## config.mk

```make
export PLATFORM = ihp-sg13g2
export DESIGN_NAME = matmul_ctrl
export DESIGN_NICKNAME = d
export VERILOG_FILES = /design/src/rtl/matmul_ctrl.sv
export SDC_FILE = /design/constraint.sdc
export NUM_CORES = 1
export LEC_CHECK = 0
export ABC_AREA = 1
export ABC_CLOCK_PERIOD_IN_PS = 3200
export BUFFER_PORTS_ARGS = -buffer_cell sg13g2_buf_2
export CELL_PAD_IN_SITES_DETAIL_PLACEMENT = 1
export CELL_PAD_IN_SITES_GLOBAL_PLACEMENT = 2
export CORE_UTILIZATION = 38
export DETAILED_ROUTE_END_ITERATION = 7
export PLACE_DENSITY_LB_ADDON = 0.1
export SYNTH_ARGS = -nofsm -noshare
export SYNTH_HDL_FRONTEND = slang
export SYNTH_SLANG_ARGS = --single-unit
```

## constraint.sdc

```tcl
create_clock -name clk -period 3.2 [get_ports clk]
set_input_delay 0.64 -clock clk [delete_from_list [all_inputs] [get_ports clk]]
set_output_delay 0.64 -clock clk [all_outputs]
set_load 0.03 [all_outputs]
```

## src/rtl/matmul_ctrl.sv

```systemverilog
// Tile-loop sequencer for the systolic-array address/operand datapath.
// Optional build macro: MATMUL_CTRL_ACC_SKIP_EN (skip RD_OUT on i==0 tiles, clear via acc_clr in WR_OUT).
//
// state    | meaning
// IDLE     | waiting for start, checks arguments
// BASE     | latch tile base addresses
// LOADW    | four weight-lane reads
// RD_IN    | four input-lane reads (h < M)
// RD_OUT   | four partial-result reads (h >= 4)
// WR_OUT   | four partial-result writes (h >= 4)
// DONE     | one-cycle job completion
module matmul_ctrl (
  input  logic       clk,
  input  logic       rst,
  input  logic       start,
  input  logic [8:0] M,
  input  logic [8:0] N,
  input  logic [8:0] K,
  input  logic       stall,
  output logic       i_cnt,
  output logic       j_cnt,
  output logic       h_cnt,
  output logic [6:0] i_value,
  output logic [6:0] j_value,
  output logic [6:0] h_value,
  output logic       base_cal,
  output logic [1:0] sel_addr,
  output logic [1:0] off,
  output logic [1:0] w_sel,
  output logic [1:0] i_sel,
  output logic [1:0] fpo_sel,
  output logic       mem_en,
  output logic       mem_we,
  output logic       acc_clr,
  output logic       busy,
  output logic       done,
  output logic       err
);

`ifdef MATMUL_CTRL_ACC_SKIP_EN
  localparam logic ACC_SKIP = 1'b1;
`else
  localparam logic ACC_SKIP = 1'b0;
`endif

  typedef enum logic [2:0] {
    S_IDLE, S_BASE, S_LOADW, S_RD_IN, S_RD_OUT, S_WR_OUT, S_DONE
  } state_t;

  state_t     state, nxt_state;
  logic [1:0] nxt_off;
  logic [6:0] nxt_h, nxt_i, nxt_j;
  logic [6:0] m_q, nt_q, kt_q;
  logic       nxt_hc, nxt_ic, nxt_jc, nxt_err, load_args, h_done, skip_rd, legal;
  logic       base_cal_q, mem_en_q, mem_we_q, h_cnt_q, i_cnt_q, j_cnt_q, done_q;

  assign legal = (M != 9'd0) && (M[1:0] == 2'b00) && (M <= 9'd120) &&
                 (N != 9'd0) && (N[1:0] == 2'b00) &&
                 (K != 9'd0) && (K[1:0] == 2'b00);
  assign skip_rd = ACC_SKIP && (i_value == 7'd0);

  always_comb begin
    nxt_state = state;
    nxt_off   = off;
    nxt_h     = h_value;
    nxt_i     = i_value;
    nxt_j     = j_value;
    nxt_hc    = 1'b0;
    nxt_ic    = 1'b0;
    nxt_jc    = 1'b0;
    nxt_err   = 1'b0;
    load_args = 1'b0;
    h_done    = 1'b0;
    case (state)
      S_IDLE: if (start) begin
        if (legal) begin
          nxt_state = S_BASE;
          load_args = 1'b1;
          nxt_off   = 2'd0;
          nxt_h     = 7'd0;
          nxt_i     = 7'd0;
          nxt_j     = 7'd0;
        end else begin
          nxt_err = 1'b1;
        end
      end
      S_BASE: begin
        nxt_state = S_LOADW;
        nxt_off   = 2'd0;
      end
      S_LOADW: begin
        nxt_off = off + 2'd1;
        if (off == 2'd3) nxt_state = S_RD_IN;
      end
      S_RD_IN: begin
        nxt_off = off + 2'd1;
        if (off == 2'd3) begin
          if (h_value >= 7'd4) nxt_state = skip_rd ? S_WR_OUT : S_RD_OUT;
          else h_done = 1'b1;
        end
      end
      S_RD_OUT: begin
        nxt_off = off + 2'd1;
        if (off == 2'd3) nxt_state = S_WR_OUT;
      end
      S_WR_OUT: begin
        nxt_off = off + 2'd1;
        if (off == 2'd3) h_done = 1'b1;
      end
      S_DONE: nxt_state = S_IDLE;
      default: nxt_state = S_IDLE;
    endcase

    // End of one h step; the tile/NEXT bookkeeping costs no extra cycle.
    if (h_done) begin
      nxt_off = 2'd0;
      if (h_value == m_q + 7'd3) begin
        nxt_h     = 7'd0;
        nxt_ic    = 1'b1;
        nxt_state = S_BASE;
        if (i_value == nt_q - 7'd1) begin
          nxt_i  = 7'd0;
          nxt_jc = 1'b1;
          if (j_value == kt_q - 7'd1) begin
            nxt_j     = 7'd0;
            nxt_state = S_DONE;
          end else begin
            nxt_j = j_value + 7'd1;
          end
        end else begin
          nxt_i = i_value + 7'd1;
        end
      end else begin
        nxt_h = h_value + 7'd1;
        if ((h_value + 7'd1) < m_q) nxt_state = S_RD_IN;
        else nxt_state = skip_rd ? S_WR_OUT : S_RD_OUT;
      end
    end

    // h_cnt marks the final cycle of the current h step.
    nxt_hc = (nxt_off == 2'd3) &&
             ((nxt_state == S_WR_OUT) || ((nxt_state == S_RD_IN) && (nxt_h < 7'd4)));
  end

  always_ff @(posedge clk) begin
    if (rst) begin
      state      <= S_IDLE;
      off        <= 2'd0;
      h_value    <= 7'd0;
      i_value    <= 7'd0;
      j_value    <= 7'd0;
      m_q        <= 7'd0;
      nt_q       <= 7'd0;
      kt_q       <= 7'd0;
      h_cnt_q    <= 1'b0;
      i_cnt_q    <= 1'b0;
      j_cnt_q    <= 1'b0;
      err        <= 1'b0;
      done_q     <= 1'b0;
      base_cal_q <= 1'b0;
      busy       <= 1'b0;
      mem_en_q   <= 1'b0;
      mem_we_q   <= 1'b0;
      sel_addr   <= 2'b00;
      w_sel      <= 2'd0;
      i_sel      <= 2'd0;
      fpo_sel    <= 2'd0;
      acc_clr    <= 1'b0;
    end else if (!(stall && state != S_IDLE)) begin
      state      <= nxt_state;
      off        <= nxt_off;
      h_value    <= nxt_h;
      i_value    <= nxt_i;
      j_value    <= nxt_j;
      if (load_args) begin
        m_q  <= M[6:0];
        nt_q <= N[8:2];
        kt_q <= K[8:2];
      end
      h_cnt_q    <= nxt_hc;
      i_cnt_q    <= nxt_ic;
      j_cnt_q    <= nxt_jc;
      err        <= nxt_err;
      done_q     <= (nxt_state == S_DONE);
      base_cal_q <= (nxt_state == S_BASE);
      busy       <= (nxt_state == S_BASE) || (nxt_state == S_LOADW) || (nxt_state == S_RD_IN) ||
                    (nxt_state == S_RD_OUT) || (nxt_state == S_WR_OUT);
      mem_en_q   <= (nxt_state == S_LOADW) || (nxt_state == S_RD_IN) ||
                    (nxt_state == S_RD_OUT) || (nxt_state == S_WR_OUT);
      mem_we_q   <= (nxt_state == S_WR_OUT);
      sel_addr   <= (nxt_state == S_RD_IN) ? 2'b01 :
                    ((nxt_state == S_RD_OUT) || (nxt_state == S_WR_OUT)) ? 2'b10 : 2'b00;
      w_sel      <= (nxt_state == S_LOADW) ? nxt_off : 2'd0;
      i_sel      <= (nxt_state == S_RD_IN) ? nxt_off : 2'd0;
      fpo_sel    <= ((nxt_state == S_RD_OUT) || (nxt_state == S_WR_OUT)) ? nxt_off : 2'd0;
      acc_clr    <= (nxt_i == 7'd0) &&
                    (ACC_SKIP ? (nxt_state == S_WR_OUT) : (nxt_state == S_RD_OUT));
    end
  end

  // A presented operation stays registered through a stall and is masked until it can issue.
  assign base_cal = base_cal_q & ~stall;
  assign mem_en   = mem_en_q & ~stall;
  assign mem_we   = mem_we_q & ~stall;
  assign h_cnt    = h_cnt_q & ~stall;
  assign i_cnt    = i_cnt_q & ~stall;
  assign j_cnt    = j_cnt_q & ~stall;
  assign done     = done_q & ~stall;

endmodule

```

==> Word-level counts from Yosys, hierarchy flattened <==
Cells that the tools add are included.
{ "classes": {"add_sub_neg": 7, "magnitude_cmp": 4, "n_eq_ne": 16, "n_mux": 54, "n_bitwise": 9, "reduce_logical": 30} }
{ "ops": {"columns": ["op", "n"], "rows": [
  ["7-bit 2-to-1 mux", 18],
  ["3-bit 2-to-1 mux", 11],
  ["9-bit nonzero test", 3],
  ["7-bit by 1-bit adder with 7-bit output, second input constant", 3],
  ["7-bit == test", 3],
  ["3-bit case mux with 6 select lines", 1],
  ["2-bit 2-to-1 mux", 8],
  ["3-bit == test, second input constant", 5],
  ["1-bit 2-to-1 mux", 14],
  ["7-bit by 1-bit subtractor with 7-bit output, second input constant", 2],
  ["3-bit by 2-bit == test with 1-bit output, second input constant", 4],
  ["1-bit logical AND", 10],
  ["9-bit by 7-bit less-or-equal comparator with 1-bit output, second input constant", 1],
  ["1-bit logical OR", 9],
  ["7-bit by 2-bit adder with 7-bit output, second input constant", 1],
  ["1-bit AND", 7],
  ["7-bit by 3-bit greater-or-equal comparator with 1-bit output, second input constant", 1],
  ["7-bit logical NOT", 1],
  ["7-bit by 3-bit less-than comparator with 1-bit output, second input constant", 1],
  ["7-bit less-than comparator", 1],
  ["3-bit by 1-bit == test with 1-bit output, second input constant", 2],
  ["2-bit logical NOT", 3],
  ["2-bit case mux with 3 select lines", 1],
  ["2-bit == test, second input constant", 2],
  ["7 further kinds", 8]
]} }
{ "word_totals": {"reg_bits": 65, "in_bits": 31, "output_inout_bits": 41, "elab_cells": 142} }

==> Logic depth before layout (Yosys ltp) <==
Gate-level depths: netlist of run 1.
{ "logic_depth": {"word_depth": 16, "mapped_depth": 20, "mapped_depth_nobuf": 19} }

==> Worst setup path before layout of run 1 <==
Ideal clock, no wire load.
{ "synth_timing": {"path_kind": "input -> register", "from": "in K[0]", "to": "reg h_cnt_q", "setup_ns": 0.124, "arrival_time_ns": 1.721, "required_ns": 3.076, "slack_ns": 1.355, "cell_stages": 13, "cell_sequence": "nor4_1 nand2_1 nor2_1 nand2_1 nor2b_1 nor2_1 nand2_1 nand2_2 nor2_2 nand3_1 nand2_1 nand2_2 a21oi_2"} }
{ "synth_via": {"elab_chain_len": 11, "elab_cells_between_ends": 23, "cone_classes": "order compare (1); eq/ne (3); mux (12); reduce/logical (7)"} }
{ "synth_rtl": {"columns": ["element", "line", "text"], "rows": [
  ["start: declaration", "18", "input logic [8:0] K,"],
  ["9-bit nonzero test", "59", "(K != 9'd0) && (K[1:0] == 2'b00);"],
  ["1-bit logical AND", "58", "(N != 9'd0) && (N[1:0] == 2'b00) &&"],
  ["1-bit logical AND *", "59", null],
  ["7-bit 2-to-1 mux / 3-bit 2-to-1 mux (equally long branches)", "76", "if (legal) begin"],
  ["7-bit 2-to-1 mux / 3-bit 2-to-1 mux (equally long branches)", "75", "S_IDLE: if (start) begin"],
  ["7-bit 2-to-1 mux / 3-bit case mux with 6 select lines (equally long branches)", "74", "case (state)"],
  ["7-bit 2-to-1 mux / 3-bit 2-to-1 mux (equally long branches)", "115", "if (h_done) begin"],
  ["7-bit by 3-bit less-than comparator with 1-bit output / 3-bit by 2-bit == test with 1-bit output (equally long branches)", "142", "((nxt_state == S_WR_OUT) || ((nxt_state == S_RD_IN) && (nxt_h < 7'd4)));"],
  ["1-bit logical AND", "142", null],
  ["1-bit logical OR", "142", null],
  ["1-bit logical AND *", "141", "nxt_hc = (nxt_off == 2'd3) &&"],
  ["end signal: assignment", "180", "h_cnt_q <= nxt_hc;"],
  ["end: declaration", "55", "logic base_cal_q, mem_en_q, mem_we_q, h_cnt_q, i_cnt_q, j_cnt_q, done_q;"]
]} }
Mark *: on every way between the ends. The rest lies on a longest branch, timed or not.
A chain may end at the register's enable or synchronous reset.

==> Worst setup path in the final report of run 1 <==
{ "layout_timing": {"from": "in M[3]", "to": "reg busy"} }
{ "layout_via": {"elab_chain_len": 16, "elab_cells_between_ends": 21, "cone_classes": "order compare (1); eq/ne (5); mux (4); reduce/logical (11)"} }
{ "layout_rtl": {"columns": ["element", "line", "text"], "rows": [
  ["start: declaration", "16", "input logic [8:0] M,"],
  ["parallel branches: the longest is 2 deep, another holds 9-bit by 7-bit less-or-equal comparator with 1-bit output", null, null],
  ["1-bit logical AND * (2 in series)", "57", "assign legal = (M != 9'd0) && (M[1:0] == 2'b00) && (M <= 9'd120) &&"],
  ["1-bit logical AND * (2 in series)", "58", null],
  ["1-bit logical AND *", "59", null],
  ["3-bit 2-to-1 mux *", "76", null],
  ["3-bit 2-to-1 mux *", "75", null],
  ["3-bit case mux with 6 select lines *", "74", null],
  ["3-bit 2-to-1 mux *", "115", null],
  ["3-bit by 1-bit == test with 1-bit output / 3-bit by 2-bit == test with 1-bit output (equally long branches)", "186", "busy <= (nxt_state == S_BASE) || (nxt_state == S_LOADW) || (nxt_state == S_RD_IN) ||"],
  ["1-bit logical OR (3 in series)", "186", null],
  ["1-bit logical OR *", "187", "(nxt_state == S_RD_OUT) || (nxt_state == S_WR_OUT);"],
  ["end signal: assignment", "186", null],
  ["end: declaration", "35", "output logic busy,"]
]} }
Every way passes the cells marked *.

==> impl_results.md, run 1 <==
* Synth Flop Type: dfrbpq_1
* Violated checks: max-fanout violations
* Average cell area after synthesis at ~13 um^2
* DR WL/cell at 23.92 um
* Number of vias per cell at between 5 and 6
* Non-Filler Instances at ~750
* Bufs on Longest Clock Path at 2
* #FFs+latches synth at between 60 and 70
* Antenna viol nets, final at 0
* Fin nets at just under 800
* RSZ-0062 raised after global routing: false
* Initial antenna violation count at 0
* Ports at 72
* Critical path type: in2reg
* Largest cells by area after synthesis: dfrbpq_1 42%, nand2_1 10%, a21oi_1 7.3%, o21ai_1 6.4%, nor2_1 5.3%
* WHS at between 0.3 and 0.4 ns
* Area of the die at roughly 31000 um^2
* PostCTS Resize Cnt at 0
* Final WL at between 15000 and 20000 um
* Pin count of the biggest net entering global routing at 17
* Worst skew pair latency at roughly 0.29 ns
* Via count at between 4000 and 5000
* Seq/Total Area, Yosys at a little over two fifths
* GRT Total Usage at under 10%
* Yosys top cell by area: dfrbpq_1
* Cell count after synthesis at a little under 600
* Worst Skew at about 0.0046 ns
* Critical-path cell list: buf_2, or2_1, nor4_1, nor3_1, nand2_1, nor2b_1, nor2_1, nand2_1, nand2_2, nand2_1, o21ai_1, a21oi_1
* CP startpoint: M[3]
* Cell area after synthesis at around 7600 um^2
* Max Slew Vio Count at 0
* Pwr Density at roughly 230 nW/um^2
* # rows at 37
* Post-route DRC at 0
* Initial DRC count at about 220
* YS warnings at 1
* Leakage at approximately 610 nW
* Share of layout cells above drive strength 1 at 15.78%
* Clk pin slew, worst setup/hold paths at roughly 0.03 ns
* HP Start: done_q
* Layout fillers at 1467
* Worst Tran Pin Value at between 0.4 and 0.5 ns
* Core region area at 19740 um^2
* Peak supply drop at between 0.008 and 0.009 V
* First-pass DRT Iterations at 4
* Arrival time at the worst endpoint at around 2.2 ns
* # diodes at 0
* Yosys top cell area share at a little over two fifths
* Post-CTS Hold Buffers at 0
* Initial Utilization at between 30% and 40%
* CTS Buf Count at 17
* Launching point of the worst reg2reg path: kt_q[1]
* Vias in the first global route at ~4500
* Area after DPL at about 8700 um^2
* Post-route minimum period at around 2 ns
* CP max FO at 6
* Setup violators final at 0
* Maxcap violations at 0
* Setup Buffers After CTS at 0
* Clock Sinks at between 60 and 70
* CP delay by family, top: simple AND/OR/NAND/NOR gates
* Placed cell count at approximately 720
* Outcome: complete, but fails checks
* CP Capture Type: flip-flop
* N_taps at 0
* Part of the cycle the worst path needs at a little over three fifths
* Fin Setup TNS at 0 ns
* CTS tree: done
* HP Class: reg2reg
* Post-DP HPWL at ~15000 um
* Die Y at roughly 180 um
* Slew HR at 83.96%
* CTS root buf: buf_8
* Crit path required time at around 3.4 ns
* Bufs and invs on worst path at 1
* RePlAce Congestion at roughly 0.50
* Grt total ovfl at 0
* Final instance area at between 9000 and 10000 um^2
* PortBufs at 71
* Final Hold Vio Count at 0
* CP Launch Type: input port
* H-Tree Depth at 4
* Fmax at between 400 and 500 MHz
* Synth-to-layout area growth at 25.34%
* Synth cell types at 28
* Die W at ~180 um
* Slowest CP cell: nor4_1
* CP dominant cell by count: nand2_1
* Worst path max stage delay at roughly 0.32 ns
* First-pass GRT wire length at roughly 29000 um
* Pins over their fanout limit at 1
* Core Util, Final at about half
-- metrics by stage --
| step | power (W) | worst slack [ns] |
|---|---|---|
| after floorplan | 0.001143 | 1.355 |
| after global placement | 0.001167 | 0.9094 |
| after detailed placement | 0.001168 | 0.8635 |
| after CTS | 0.002255 | 1.163 |
| after global routing | 0.002304 | 0.9873 |
| final | 0.002241 | 1.199 |
-- flip-flops by register name, indices dropped and copies added (netlist names), 2 cells and up --
register,flops
nt_q,7
i_sel,2
off,2
w_sel,2
state,3
fpo_sel,2
kt_q,7
i_value,7
m_q,7
sel_addr,2
h_value,7
j_value,7
-- where the power goes --
part | internal (W) | total (W) | switching (W)
Clock | 0.000761 | 0.00108 | 0.000319
Combinational | 0.0000185 | 0.0000561 | 0.0000375
Sequential | 0.00110 | 0.00110 | 0.00000133
Total | 0.00188 | 0.00224 | 0.000358
-- cell usage after synthesis (6+ instances only) --
master,number
a21oi_1,61
a22oi_1,7
buf_1,21
dfrbpq_1,65
inv_1,69
nand2_1,108
nand2_2,11
nand2b_1,8
nand3_1,32
nor2_1,56
nor2_2,10
nor2b_1,10
nor3_1,15
nor4_1,7
o21ai_1,54
xnor2_1,23
xor2_1,6
-- logic make-up (layout without fill, tap and decap cells) --
kind of cell | count (synthesis) | in the layout | share of synthesized area (%)
buffers and inverters | 94 | 198 | 7.573
flip-flops | 65 | 65 | 41.80
XOR/XNOR | 29 | 29 | 5.525
AO/OA/AOI/OAI | 128 | 128 | 15.81
other | 1 | 65 | 0.09526
AND/OR/NAND/NOR | 269 | 269 | 29.20
-- cells in the final DEF (no fill, tap or decap), types with 8 or more instances in the layout --
| master | instances |
|---|---|
| xnor2_1 | 23 |
| o21ai_1 | 54 |
| nor2_2 | 10 |
| nand2_2 | 11 |
| a21oi_1 | 61 |
| nor3_1 | 15 |
| buf_2 | 71 |
| nor2b_1 | 10 |
| nor2_1 | 56 |
| tiehi | 65 |
| dfrbpq_1 | 65 |
| buf_1 | 23 |
| inv_1 | 84 |
| nand3_1 | 32 |
| nand2_1 | 108 |
| nand2b_1 | 8 |
| buf_16 | 16 |
-- tightest hold or removal path: cells and delay by family (launching register included) --
kind | cells | cell delay (ns)
AO/OA/AOI/OAI | 1 | 0.07
AND/OR/NAND/NOR | 1 | 0.03
flip-flops | 1 | 0.17
-- layout make-up --
class                           count  area, um^2  share of cell area [%]
Multi-Input combinational cell    426        3850                   40.32
Sequential cell                    65        3184                   33.35
Timing Repair Buffer               94       811.0                   8.493
Clock buffer                       17       749.3                   7.847
Tie cell                           65       471.7                   4.940
Inverter                           72       401.0                   4.199
Clock inverter                     15       81.65                  0.8550
-- layer usage --
metal	global-route usage [%]	wire length, um	vias to the layer above	part of all wire, %
Metal4	0	136	0	0.75
Metal2	20.94	10100	1860	56
Metal3	12.90	7795	27	43
Metal5	0	0	-	0
Metal1	-	-	2219	-
-- final timing paths --
path / endpoint / slack, ns / cells past startpoint
min: done_q / 0.30 / 2
max reg2reg: busy / 1.26 / 14
min reg2reg: done_q / 0.30 / 2
max: busy / 1.20 / 12
Power figures use the tool's default switching activity.
==> run 2: changes to the inputs <==
Settings changed: ABC_AREA 1 to 0, ABC_CLOCK_PERIOD_IN_PS 3200 to 2000, CORE_UTILIZATION 38 to 37.
Clock period 3.2 ns to 2 ns, I/O delays scaled along.
==> impl_results.md, run 2 <==
* Outcome: complete, but fails checks
* Violated checks: max-fanout violations
* Part of the cycle the worst path needs at a little over 90%
* Seq/Total Area, Yosys at 38.68% (-3.1 points)
* DR WL/cell at 25.43 um (+6.3%)
* Post-synth top cells: 82 x nand2_1, 65 x dfrbpq_1, 64 x a21oi_1
* Slowest CP cell: a221oi_1
* CP Launch Type: flip-flop
* Critical path type: reg2reg
* Max Slew Vio Count at 0 (unchanged)
* Final Hold Vio Count at 0 (unchanged)
* First-pass GRT wire length at 30280 um (+3.0%)
* # rows at 39 (+5.4%)
* Ports at 72 (unchanged)
* Cell count after synthesis at 582 (-0.68%)
* Peak supply drop at 0.007226 V (-12%)
* Fmax at 541.1 MHz
* Grt total ovfl at 0 (unchanged)
* CTS root buf: buf_8
* Synth cell types at 36 (+29%)
* Worst Skew at 0.01663 ns (+0.01203 ns)
* Top-count cell post-synth: nand2_1
* Final WL at 19080 um (+5.8%)
* Post-route minimum period at 1.848 ns
* Fin Setup TNS at 0 ns (unchanged)
* Post-DP HPWL at 15160 um (+4.1%)
* Post-route DRC at 0 (unchanged)
* Worst path max stage delay at 0.29 ns (-0.03 ns)
* Routed wl Metal4 at 361 um (+170%)
* Pwr Density at 358.4 nW/um^2 (+53%)
* Yosys top cell by area: dfrbpq_1
* Design Power at 0.003564 W (+59%)
* Antenna viol nets, final at 0 (unchanged)
* CP max FO at 6 (unchanged)
* Grt Metal3 use at 11.80% (-1.1 points)
* Core region area at 21940 um^2 (+11%)
* RePlAce Congestion at 0.5435 (+9.1%)
* Wl on Metal2 at 10610 um (+5.1%)
* Fin nets at 768 (-0.52%)
* Final instance area at 9947 um^2 (+4.2%)
* Crit path required time at 2.19 ns (-1.17 ns)
* Most frequent cells in the layout: 82 x nand2_1, 77 x buf_2, 65 x tiehi, 64 x a21oi_1, 64 x dfrbpq_1
* Via count at 4332 (+5.5%)
* Post-CTS Hold Buffers at 0 (unchanged)
* Metal2 Use GR at 20.03% (-0.92 points)
* RSZ-0062 raised after global routing: false
* CP Capture Type: flip-flop
* Most used routing layer: Metal2
* Setup violators final at 0 (unchanged)
* Share of layout cells above drive strength 1 at 14.00% (-1.8 points)
* N_taps at 0 (unchanged)
* Vias in the first global route at 4530 (-0.31%)
* Yosys top cell area share at 38.68% (-3.1 points)
* Initial antenna violation count at 0 (unchanged)
* Maxcap violations at 0 (unchanged)
* Initial DRC count at 231 (+6.9%)
* Pin count of the biggest net entering global routing at 17 (unchanged)
* Pins over their fanout limit at 1 (unchanged)
* Bufs on Longest Clock Path at 2 (unchanged)
* HP Class: in2reg
* YS warnings at 1 (unchanged)
* Leading cell type in the layout, fill and taps excluded: nand2_1
* Largest cells by area after synthesis: dfrbpq_1 39%, nand2_1 7.2%, a21oi_1 7.1%, nor2_1 3.4%, o21ai_1 3.3%
* Initial Utilization at 37.54% (-1.1 points)
* Worst Tran Pin Value at 0.3018 ns (-0.1005 ns)
* Leakage at 727.1 nW (+20%)
* First-pass DRT Iterations at 4 (unchanged)
* PortBufs at 71 (unchanged)
* H-Tree Depth at 4 (unchanged)
* Layout fillers at 1599 (+9.0%)
* Worst skew pair latency at 0.31 ns (+0.02 ns)
* Number of vias per cell at 5.776 (+6.1%)
* GRT Total Usage at 7.765% (-0.48 points)
* # diodes at 0 (unchanged)
* Slew HR at 87.96% (+4.0 points)
* Die Y at 184.2 um (+4.3%)
* Average cell area after synthesis at 14.15 um^2 (+8.8%)
* #FFs+latches synth at 65 (unchanged)
* Clock Sinks at 65 (unchanged)
* GR Util Metal4 at 0.1325% (+0.13 points)
* Clk pin slew, worst setup/hold paths at 0.03 ns (about the same)
* WL Metal3 at 8099 um (+3.9%)
* Arrival time at the worst endpoint at 2.04 ns (-0.13 ns)
* Critical-path cell list: and4_1, and3_2, xnor2_1, nor2b_1, o21ai_1, nand3_1, a221oi_1, a21o_1
* Area of the die at 33920 um^2 (+8.8%)
* Die W at 184.2 um (+4.3%)
* Synth-to-layout area growth at 20.80%
* Synth Flop Type: dfrbpq_1
* CTS tree: done
* CTS Buf Count at 17 (unchanged)
* Area after DPL at 9050 um^2 (+3.8%)
* Cell area after synthesis at 8234 um^2 (+8.1%)
-- run 2: repair_timing --
| item | in CTS | in global routing |
|---|---|---|
| resized for setup | 0 | 1 |
| endpoints found under the setup margin | 0 | 13 |
| setup buffers | 0 | 6 |
-- run 2: critical path: cells and delay by family, from the launching register on --
kind,cells,cell delay [ns]
flops,1,0.24
simple gates,4,0.72
compound gates,3,0.60
xor+xnor,1,0.19
-- run 2: path summary, 6_finish.rpt --
check | cells after the start | endpoint | slack, ns | from
max | 8 | i_sel[1] | 0.15 | h_value[0]
min | 2 | i_cnt_q | 0.28 | rst
min reg2reg | 2 | mem_we_q | 0.28 | mem_we_q
max reg2reg | 8 | i_sel[1] | 0.15 | h_value[0]
-- run 2: layout make-up --
| class | instances | area, um^2 | area share, % |
|---|---|---|---|
| multi-input combinational | 446 | 4282 | 43.05 |
| sequential | 65 | 3186 | 32.03 |
| timing repair buffer | 127 | 1094 | 11.00 |
| clock buffer | 17 | 749.3 | 7.534 |
| tie | 65 | 471.7 | 4.743 |
| clock inverter | 15 | 81.65 | 0.8209 |
| inverter | 15 | 81.65 | 0.8209 |
-- run 2: per-layer routing --
metal	share of wire (%)	vias to the layer above
Metal1	-	2315
Metal5	0	-
Metal4	1.9	0
Metal3	42	58
Metal2	56	1959
-- run 2: logic make-up (layout without fill, tap and decap cells) --
family	after synthesis	after routing	synth area share [%]
and+or+nand+nor	287	287	31.01
AOI/OAI and AO/OA	140	140	17.51
buffers and inverters	70	174	9.234
DFF	65	65	38.68
xor gates and xnor gates	16	16	2.821
muxes	3	3	0.6611
other	1	65	0.08815
-- run 2: power by group --
| part | total [W] | internal, W | switching [W] |
|---|---|---|---|
| Combinational | 0.0000709 | 0.0000242 | 0.0000466 |
| Sequential | 0.00176 | 0.00176 | 0.00000117 |
| Clock | 0.00173 | 0.00122 | 0.000510 |
| Total | 0.00356 | 0.00301 | 0.000558 |
-- run 2: metrics by stage --
step	cells	setup WS [ns]	utilization (%)	hold slack, ns
3_5_place_dp	712	0.02762	41.26	0.2792
6_report	750	0.1519	45.34	0.2840
5_1_grt	750	0.02781	45.34	0.2597
2_1_floorplan	646	0.1481	-	0.2602
3_3_place_gp	712	0.1343	41.26	0.2746
4_1_cts	744	0.02019	45.05	0.2696
